--- config.mk ---
export PLATFORM = ihp-sg13g2
export DESIGN_NAME = load_store_queue
export DESIGN_NICKNAME = d
export VERILOG_FILES = /design/src/rtl/load_store_queue.sv
export SDC_FILE = /design/constraint.sdc
export NUM_CORES = 2
export LEC_CHECK = 0
export BUFFER_PORTS_ARGS = -buffer_cell sg13g2_buf_2
export CAP_MARGIN = 20
export CORE_ASPECT_RATIO = 0.6
export CORE_MARGIN = 35
export CORE_UTILIZATION = 50
export DETAILED_ROUTE_END_ITERATION = 10
export HOLD_SLACK_MARGIN = 0.12
export PLACE_DENSITY = 0.8
export SETUP_SLACK_MARGIN = 0.1
export SLEW_MARGIN = 10
export SYNTH_ARGS = -nofsm -noshare
export SYNTH_HDL_FRONTEND = slang
export SYNTH_SLANG_ARGS = --single-unit
--- constraint.sdc ---
create_clock -name clk_in -period 2.6 [get_ports clk_in]
set_clock_uncertainty 0.05 [all_clocks]
set_input_delay 0.13 -clock clk_in [delete_from_list [all_inputs] [get_ports clk_in]]
set_output_delay 0.13 -clock clk_in [all_outputs]
set_load 0.01 [all_outputs]
--- src/rtl/load_store_queue.sv ---
// load_store_queue: in-order load/store queue between the issue stage and memory.
// Entries wait for their operands via CDB snooping, stores also wait for ROB
// commit, and the head entry is sent to memory one request at a time.
module load_store_queue #(
    parameter int DEPTH_LOG = 3,
    parameter int TAG_W     = 4
) (
    input  logic             clk_in,
    input  logic             rst_in,
    input  logic             rdy_in,
    input  logic             issue_valid,
    input  logic             issue_store,
    input  logic [2:0]       issue_funct3,
    input  logic [31:0]      issue_imm,
    input  logic [31:0]      issue_vj,
    input  logic [31:0]      issue_vk,
    input  logic [TAG_W-1:0] issue_qj,
    input  logic [TAG_W-1:0] issue_qk,
    input  logic [TAG_W-1:0] issue_tag,
    output logic             full_out,
    input  logic             cdb_valid,
    input  logic [TAG_W-1:0] cdb_tag,
    input  logic [31:0]      cdb_value,
    input  logic             commit_valid,
    input  logic [TAG_W-1:0] commit_tag,
    input  logic             flush_in,
    output logic             mem_req_valid,
    output logic             mem_req_we,
    output logic [1:0]       mem_req_size,
    output logic [31:0]      mem_req_addr,
    output logic [31:0]      mem_req_wdata,
    input  logic             mem_done,
    input  logic [31:0]      mem_rdata,
    output logic             result_valid,
    output logic [TAG_W-1:0] result_tag,
    output logic [31:0]      result_value
);
    localparam int DEPTH = 1 << DEPTH_LOG;
    localparam logic [DEPTH_LOG:0] COUNT_FULL = (DEPTH_LOG + 1)'(DEPTH);

    typedef enum logic {
        S_IDLE = 1'b0,
        S_WAIT = 1'b1
    } state_t;

    state_t               r_state;
    logic                 r_drop;
    logic [DEPTH_LOG-1:0] r_head;
    logic [DEPTH_LOG-1:0] r_tail;
    logic [DEPTH_LOG:0]   r_count;
    logic [DEPTH-1:0]     r_occ;
    logic [DEPTH-1:0]     r_committed;

    logic                 r_store  [DEPTH];
    logic [2:0]           r_funct3 [DEPTH];
    logic [31:0]          r_imm    [DEPTH];
    logic [31:0]          r_vj     [DEPTH];
    logic [31:0]          r_vk     [DEPTH];
    logic [TAG_W-1:0]     r_qj     [DEPTH];
    logic [TAG_W-1:0]     r_qk     [DEPTH];
    logic [TAG_W-1:0]     r_tag    [DEPTH];

    logic                 r_memReqValid;
    logic                 r_memReqWe;
    logic [1:0]           r_memReqSize;
    logic [31:0]          r_memReqAddr;
    logic [31:0]          r_memReqWdata;

    logic                 w_full;
    logic                 w_flush;
    logic                 w_deq;
    logic                 w_enq;
    logic                 w_headReady;
    logic                 w_launch;
    logic                 w_capJ;
    logic                 w_capK;
    logic [DEPTH-1:0]     w_commitHit;
    logic [DEPTH-1:0]     w_occNext;
    logic [DEPTH-1:0]     w_commNext;
    logic [DEPTH_LOG:0]   w_nKept;
    logic [DEPTH_LOG-1:0] w_headNext;
    logic [31:0]          w_loadData;

    // Queue control: a slot freed by this cycle's dequeue may be refilled at once,
    // and a flush blocks issue in the same cycle.
    assign w_full     = (r_count == COUNT_FULL);
    assign w_flush    = rdy_in && flush_in;
    assign w_deq      = rdy_in && (r_state == S_WAIT) && mem_done && !r_drop;
    assign w_enq      = rdy_in && issue_valid && !flush_in && (!w_full || w_deq);
    assign w_headNext = r_head + DEPTH_LOG'(w_deq);
    assign w_capJ     = cdb_valid && (issue_qj != '0) && (cdb_tag == issue_qj);
    assign w_capK     = cdb_valid && (issue_qk != '0) && (cdb_tag == issue_qk);

    // The head may go to memory once its base is known; a store additionally
    // needs its data and the ROB's commit. A flush cycle never launches, so a
    // load about to be removed is not sent.
    assign w_headReady = r_occ[r_head] && (r_qj[r_head] == '0) &&
                         (!r_store[r_head] || ((r_qk[r_head] == '0) && r_committed[r_head]));
    assign w_launch    = rdy_in && (r_state == S_IDLE) && w_headReady && !flush_in;

    // Next occupied/committed flags: commit marks, dequeue frees the head, flush
    // keeps only committed stores (always the oldest, so they stay contiguous
    // from the head), enqueue claims the tail slot.
    always_comb begin
        for (int i = 0; i < DEPTH; i++) begin
            w_commitHit[i] = commit_valid && r_occ[i] && r_store[i] && (r_tag[i] == commit_tag);
        end
        w_occNext  = r_occ;
        w_commNext = r_committed | w_commitHit;
        if (w_deq) begin
            w_occNext[r_head]  = 1'b0;
            w_commNext[r_head] = 1'b0;
        end
        if (w_flush) begin
            w_occNext  = w_occNext & w_commNext;
            w_commNext = w_commNext & w_occNext;
        end
        if (w_enq) begin
            w_occNext[r_tail]  = 1'b1;
            w_commNext[r_tail] = 1'b0;
        end
        w_nKept = '0;
        for (int i = 0; i < DEPTH; i++) begin
            if (w_occNext[i]) begin
                w_nKept = w_nKept + (DEPTH_LOG + 1)'(1);
            end
        end
    end

    // Load data is right-aligned; extend it according to the entry's funct3.
    always_comb begin
        case (r_funct3[r_head])
            3'b000:  w_loadData = {{24{mem_rdata[7]}}, mem_rdata[7:0]};
            3'b001:  w_loadData = {{16{mem_rdata[15]}}, mem_rdata[15:0]};
            3'b100:  w_loadData = {24'h0, mem_rdata[7:0]};
            3'b101:  w_loadData = {16'h0, mem_rdata[15:0]};
            default: w_loadData = mem_rdata;
        endcase
    end

    // Pointers, flags and the memory FSM; everything freezes while rdy_in is low.
    always_ff @(posedge clk_in or posedge rst_in) begin
        if (rst_in) begin
            r_state       <= S_IDLE;
            r_drop        <= 1'b0;
            r_head        <= '0;
            r_tail        <= '0;
            r_count       <= '0;
            r_occ         <= '0;
            r_committed   <= '0;
            r_memReqValid <= 1'b0;
            r_memReqWe    <= 1'b0;
            r_memReqSize  <= 2'b00;
            r_memReqAddr  <= 32'h0;
            r_memReqWdata <= 32'h0;
        end else if (rdy_in) begin
            r_occ       <= w_occNext;
            r_committed <= w_commNext;
            r_head      <= w_headNext;
            if (w_flush) begin
                r_tail  <= w_headNext + w_nKept[DEPTH_LOG-1:0];
                r_count <= w_nKept;
            end else begin
                if (w_enq) begin
                    r_tail <= r_tail + DEPTH_LOG'(1);
                end
                r_count <= r_count + (DEPTH_LOG + 1)'(w_enq) - (DEPTH_LOG + 1)'(w_deq);
            end
            case (r_state)
                S_IDLE: begin
                    r_memReqValid <= w_launch;
                    if (w_launch) begin
                        r_state       <= S_WAIT;
                        r_memReqWe    <= r_store[r_head];
                        r_memReqSize  <= r_funct3[r_head][1:0];
                        r_memReqAddr  <= r_vj[r_head] + r_imm[r_head];
                        r_memReqWdata <= r_vk[r_head];
                    end
                end
                S_WAIT: begin
                    r_memReqValid <= 1'b0;
                    if (mem_done) begin
                        r_state <= S_IDLE;
                        r_drop  <= 1'b0;
                    end else if (flush_in && !r_memReqWe) begin
                        r_drop <= 1'b1;
                    end
                end
                default: r_state <= S_IDLE;
            endcase
        end
    end

    // Entry payload: CDB snooping on waiting operands, then the new entry at the
    // tail (written last so it wins over a snoop on a slot freed this cycle).
    always_ff @(posedge clk_in) begin
        if (rdy_in) begin
            for (int i = 0; i < DEPTH; i++) begin
                if (cdb_valid && r_occ[i] && (r_qj[i] != '0) && (r_qj[i] == cdb_tag)) begin
                    r_vj[i] <= cdb_value;
                    r_qj[i] <= '0;
                end
                if (cdb_valid && r_occ[i] && (r_qk[i] != '0) && (r_qk[i] == cdb_tag)) begin
                    r_vk[i] <= cdb_value;
                    r_qk[i] <= '0;
                end
            end
            if (w_enq) begin
                r_store[r_tail]  <= issue_store;
                r_funct3[r_tail] <= issue_funct3;
                r_imm[r_tail]    <= issue_imm;
                r_tag[r_tail]    <= issue_tag;
                r_vj[r_tail]     <= w_capJ ? cdb_value : issue_vj;
                r_qj[r_tail]     <= w_capJ ? '0 : issue_qj;
                r_vk[r_tail]     <= w_capK ? cdb_value : issue_vk;
                r_qk[r_tail]     <= w_capK ? '0 : issue_qk;
            end
        end
    end

    // A load writes back in the cycle its response arrives, unless it was flushed.
    assign result_valid  = w_deq && !r_memReqWe && !flush_in;
    assign result_tag    = result_valid ? r_tag[r_head] : '0;
    assign result_value  = result_valid ? w_loadData : 32'h0;

    assign full_out      = w_full;
    assign mem_req_valid = r_memReqValid;
    assign mem_req_we    = r_memReqWe;
    assign mem_req_size  = r_memReqSize;
    assign mem_req_addr  = r_memReqAddr;
    assign mem_req_wdata = r_memReqWdata;

endmodule
**Yosys cells after proc, flatten, opt, wreduce, memory -nomap -nowiden**

Memories as Yosys holds them, arrays and structs flattened. A register that Yosys moved wholly into a read port is not among the register bits.
Index checks and enable logic that the tools add are counted.

- Register bits after elaboration: 64
- Memory bits (writable): 896
- Memories kept: 8

- Bitwise gates (word level): 10
- Muxes and demuxes: 89
- Add/sub/neg operators: 13
- Magnitude comparators: 4
- Reduce and logical (&&, ||, !) cells: 119
- Equality and inequality tests: 30

Memory list:

| name | words | bits a word | read ports | clocked after Yosys merged registers in | wr ports | RTL line | source |
|---|---|---|---|---|---|---|---|
| r_imm | 8 | 32 | 1 | 0 | 1 | 56 | `logic [31:0] r_imm [DEPTH];` |
| r_vj | 8 | 32 | 1 | 0 | 9 | 57 | `logic [31:0] r_vj [DEPTH];` |
| r_vk | 8 | 32 | 1 | 1 | 9 | 58 | `logic [31:0] r_vk [DEPTH];` |
| r_qj | 8 | 4 | 9 | 0 | 9 | 59 | `logic [TAG_W-1:0] r_qj [DEPTH];` |
| r_qk | 8 | 4 | 9 | 0 | 9 | 60 | `logic [TAG_W-1:0] r_qk [DEPTH];` |
| r_tag | 8 | 4 | 9 | 0 | 1 | 61 | `logic [TAG_W-1:0] r_tag [DEPTH];` |
| +2 memories | - | - | - | - | - | - |  |

Operator list:

| kind | count |
|---|---|
| case mux 32 bit (4 select lines) | 1 |
| == test 4 bit | 26 |
| 2-to-1 mux 32 bit | 3 |
| logical AND 1 bit | 86 |
| nonzero test 4 bit | 18 |
| 2-to-1 mux 1 bit | 60 |
| 2-to-1 mux 8 bit | 6 |
| 2-to-1 mux 4 bit | 11 |
| AND 8 bit | 5 |
| adder 32 bit | 1 |
| adder 4 x 1 -> 4 bit, second input constant | 7 |
| inverter 8 bit | 2 |
| bitwise OR 8 bit | 2 |
| zero test 4 bit | 2 |
| < comparator 3 x 4 -> 1 bit, second input constant | 2 |
| binary-select mux 1 bit (select 3 bit) | 2 |
| demux 1 bit (select 3 bit) | 2 |
| == test 3 bit, second input constant | 2 |
| >= comparator 3 x 1 -> 1 bit, second input constant | 2 |
| 2-to-1 mux 3 bit | 2 |
| AND reduction 3 bit | 2 |
| zero test 1 bit | 5 |
| adder 4 x 1 -> 4 bit | 1 |
| == test 4 bit, second input constant | 1 |
| other kinds (11) | 14 |

**Longest topological paths before layout**

- Word-level depth: 28
- Mapped depth: 20
- Gate-level depth less buffers: 15

**Worst setup path before layout**

OpenSTA, ideal clock, no wires.

- Path kind: register -> output
- Start: register r_head[1]
- End: output result_value[21]
- Data required time: 2.420 ns
- Setup slack: 0.130 ns
- Arrival: 2.290 ns
- Cell stages (with the launch flop): 18
- Path through: dfrbpq_1 buf_8 buf_8 buf_8 buf_8 buf_4 buf_4 buf_2 buf_4 buf_4 buf_4 mux4_1 mux2_1 buf_4 nand3b_1 buf_2 buf_2 a21oi_1

- Word-level cells in the longest chain between the ends: 4
- Elaborated cells on any way between the ends: 7
- Classes of those cells: 3 x eq/ne; 2 x mux; 1 x reduce/logical; 1 x memory

RTL lines:

| what | RTL line | source |
|---|---|---|
| start: declaration | 48 | `logic [DEPTH_LOG-1:0] r_head;` |
| start signal: assignment | 159 | `r_head <= w_headNext;` |
| memory read (8 x 3 bit) (*) | - |  |
| == test 3 bit (tied with other cells) | 132 | `case (r_funct3[r_head])` |
| case mux 32 bit (4 select lines) (*) | 132 |  |
| 2-to-1 mux 32 bit (*) | 224 | `assign result_value = result_valid ? w_loadData : 32'h0;` |
| end: declaration | 36 | `output logic [31:0] result_value` |

Mark *: on every way between the ends. The rest lies on a longest branch, timed or not.

**Worst setup path after layout**

- Start: register r_head[1]
- End: register r_memReqAddr[2] (netlist: mem_req_addr[2])

- Word-level cells in the longest chain between the ends: 8
- Elaborated cells on any way between the ends: 20
- Classes of those cells: 1 x add/sub; 4 x mux; 10 x reduce/logical; 5 x memory

RTL lines:

| what | RTL line | source |
|---|---|---|
| branches (longest 8 deep; another with memory read (8 x 32 bit)) | - |  |
| end signal: assignment | 176 | `r_memReqAddr <= r_vj[r_head] + r_imm[r_head];` |
| end: declaration | 66 | `logic [31:0] r_memReqAddr;` |

Parallel ways; which one is timed is not known. The select of a mux whose other input is x is not followed.
A chain may end at the register's enable or synchronous reset.

==> results.md <==
- Clock Tree Root: buf_16
- Startpoint types: flop
- Critical path class: reg -> reg
- DRT Pass-1 Iters: 5
- Failing checks: fanout limit, setup timing
- Core area: 0.186 mm2
- HPWL Detailed: between 150,000 and 200,000 um
- Drt wl/cell: around 40 um
- Max-fanout violation count: 1
- DR iter-0 viols: around 3.3k
- Min Tclk post-route: around 2.8 ns
- Pin count of the biggest net entering global routing: 17
- Seq cells post-synth: ~1,000
- Worst path max stage delay: around 0.25 ns
- Worst Tran Pin Value: between 0.7 and 0.8 ns
- Mapped cell area: around 0.094 mm2
- Most frequent CP cell: buf_1
- Worst Hold Class: reg -> reg
- Fin crit share: 1.07
- Layout cell share with drive strength beyond 1: 0.116
- Post-route ant nets: 0
- Placement Rows: 88
- Vias in the first global route: between 40k and 50k
- Die Ht: ~400 um
- Die area: between 0.2 and 0.3 mm2
- Leak Pwr: 5.29 uW
- Post-layout net count: about 7k
- FMAX: 0.360 GHz
- Crit end category: flop
- GRT Util Overall: 0.125
- Max VDD drop: 0.0172 V
- Ports: 298
- Layout area overhead: 23.7%
- Endpoints failing hold: 0
- Initial Utilization: 0.505
- Crit-path slowest cell: dfrbpq_2
- Buf/Inv on CP: 19
- Max Cap Viol: 0
- Maximum root-to-sink buffer count: 4
- Pwr Density: ~530 mW/mm2
- Hold Path Origin: mem_req_wdata[9]$_DFFE_PP0P_
- CP startpoint: r_head[1]$_DFFE_PP0P_
- Seq/Total Area, Yosys: 0.518
- Mean cell area of the mapped netlist: just under 20 um2
- FF-to-FF Start: r_head[1]$_DFFE_PP0P_
- Crit-path max FO: 6
- First-pass GRT wire length: ~370,000 um
- Cts bufs inserted: 173
- CTS tree: built
- Metal3 Wirelength: between 100,000 and 150,000 um
- RSZ-0062 raised after global routing: true
- Routed wl Metal4: ~14,000 um
- Clk pin slew, worst setup/hold paths: approximately 0.03 ns
- Worst skew pair latency: between 0.4 and 0.5 ns
- Die extent in x: between 600 and 700 um
- Critical path data required time: 2.84 ns
- Vias: about 45k
- Routability cong.: around 0.55
- WHS: 0.251 ns
- Distinct cell type count after synthesis: 37
- Synth Warn #: 1
- Crit path max-delay family: buffers and inverters
- Outcome: finished, violations left
- # DRC: 0
- Final wirelength: about 260,000 um
- Relative slew slack: 0.708
- CTS sink cnt: between 900 and 1k
- Metal2 wire length: between 100,000 and 150,000 um
- DR vias/cell: just under 7
- Tapcells: 0
- Initial antenna violation count: 1
- Arr. time, crit path: slightly above 3 ns
- Grt ovf: 0
- Slew Viols, Final: 0
- IO Port Bufs: just under 300
- Final Power: 61,600 uW
- # H-tree levels: 5
- Final setup margin: -0.178 ns
- Fillers: 8,640
- Mapped Cells: just under 5k
- Final number of setup-violating endpoints: 15
[final cells by class]
class	instances	area (um2)	share of cell area
sequential	992	48600	0.418
multi-input combinational	3120	39300	0.338
timing repair buffer	1343	13200	0.114
clock buffer	177	8030	0.0691
tie	896	6500	0.0560
inverter	91	519	0.00447
antenna	1	5.44	0.0000469
[cells in the final DEF (no fill, tap or decap), types with 89 or more instances in the layout]
master	synthesis	routed
o21ai_1	530	530
nor3_1	116	108
mux2_1	477	470
and2_1	90	89
dfrbpq_1	992	987
dlygate4sd3_1	0	163
a21oi_1	185	174
mux4_1	163	163
buf_16	6	182
nand2_1	304	297
tiehi	1	896
a22oi_1	521	521
buf_1	538	670
buf_2	63	419
nor2_1	191	187
[state kept, by name (all words and copies together) (netlist names), 32 cells and up]
| name | cells |
|---|---|
| mem_req_wdata | 32 |
| mem_req_addr | 32 |
| r_qk | 32 |
| r_vk | 256 |
| r_tag | 32 |
| r_vj | 256 |
| r_qj | 32 |
| r_imm | 256 |
[where the power goes]
part / switching, uW / internal, uW
clock: 5010 / 9910
sequential: 2130 / 27500
combinational: 8620 / 8430
[worst register-to-register path: stages (launching register included)]
cell	delay, ns
dfrbpq_2	0.25
buf_2	0.12
buf_8	0.08
mux2_1	0.15
mux2_1	0.12
a221oi_1	0.17
buf_2	0.14
buf_1	0.09
buf_1	0.08
buf_1	0.08
buf_1	0.07
buf_1	0.06
buf_1	0.07
buf_1	0.06
buf_1	0.06
buf_1	0.06
buf_1	0.06
buf_1	0.06
buf_1	0.07
buf_1	0.06
buf_1	0.06
buf_1	0.06
buf_1	0.07
xor2_1	0.12
xnor2_1	0.22
mux2_1	0.15
[what timing repair did]
item | 4_1_cts | 5_1_grt
hold buffers | 163 | 0
gates resized for setup | 58 | 73
pin swaps | 43 | 58
cloned | 0 | 0
setup endpoints to repair | 93 | 129
hold endpoints to repair | 913 | 0
setup buffers | 48 | 56
[cells by family (layout without fill, tap and decap cells)]
kind of cell    Yosys count  count (layout)  synth area share
other cells               1             897         0.0000773
simple gates           1003            1003            0.0908
buf+inv                 754            1611            0.0671
xor+xnor                168             168            0.0260
flops                   992             992             0.518
compound gates         1309            1309             0.140
mux                     640             640             0.158
[synth_stat cells]
master    count  share of area
mux4_1      163          0.066
or2_1        21         0.0020
and2_1       90         0.0087
nor2b_1      52         0.0050
buf_4        30         0.0046
and4_1        8         0.0012
nand2b_1     44         0.0043
xnor2_1      82          0.013
nand3b_1     15         0.0020
a21o_1       36         0.0049
tiehi         1       0.000077
a221oi_1     33         0.0051
nand4_1      18         0.0021
buf_16        6         0.0029
mux2_1      477          0.092
or4_1         4        0.00062
nor4_2        3        0.00070
nand2_1     304          0.024
buf_1       538          0.042
inv_1        87         0.0050
inv_2         4        0.00031
a21oi_2       4        0.00062
buf_2        63         0.0061
nor2_2        3        0.00035
and3_1        7        0.00095
a22oi_1     521          0.060
or3_1         6        0.00081
dfrbpq_1    992           0.52
nor2_1      191          0.015
nor3_2        2        0.00035
o21ai_1     530          0.051
nor4_1       37         0.0043
buf_8        26         0.0065
nor3_1      116          0.011
a21oi_1     185          0.018
xor2_1       86          0.013
nand3_1      82         0.0079
[layer usage]
metal,up-vias,share of wire,track usage
Metal5,-,0.0085,0.00253
Metal1,21000,-,-
Metal2,21300,0.45,0.268
Metal4,142,0.055,0.00569
Metal3,2277,0.49,0.226
[worst paths after layout]
path	to	slack, ns	cells after the start
max	mem_req_addr[2]$_DFFE_PP0P_	-0.18	25
max in group asynchronous	r_committed[7]$_DFFE_PP0P_	1.62	4
max reg2reg	mem_req_addr[2]$_DFFE_PP0P_	-0.18	25
min	mem_req_wdata[9]$_DFFE_PP0P_	0.25	2
min in group asynchronous	mem_req_addr[25]$_DFFE_PP0P_	0.37	2
min reg2reg	mem_req_wdata[9]$_DFFE_PP0P_	0.25	2
[per-stage QoR]
| step | cells | utilization | TNS (ns) | setup slack, ns | area [um2] |
|---|---|---|---|---|---|
| 5_1_grt | 6620 | 0.624 | -2.72 | -0.282 | 116000 |
| 4_1_cts | 6564 | 0.620 | -0.00422 | -0.00239 | 115000 |
| 6_report | 6620 | 0.624 | -1.29 | -0.178 | 116000 |
| 2_1_floorplan | 5762 | - | 0 | 0.130 | 100000 |
| 3_3_place_gp | 6175 | 0.559 | -2.07 | -0.206 | 104000 |
| 3_5_place_dp | 6176 | 0.559 | -3.47 | -0.245 | 104000 |
No activity file was read; power rests on OpenSTA's default activity.
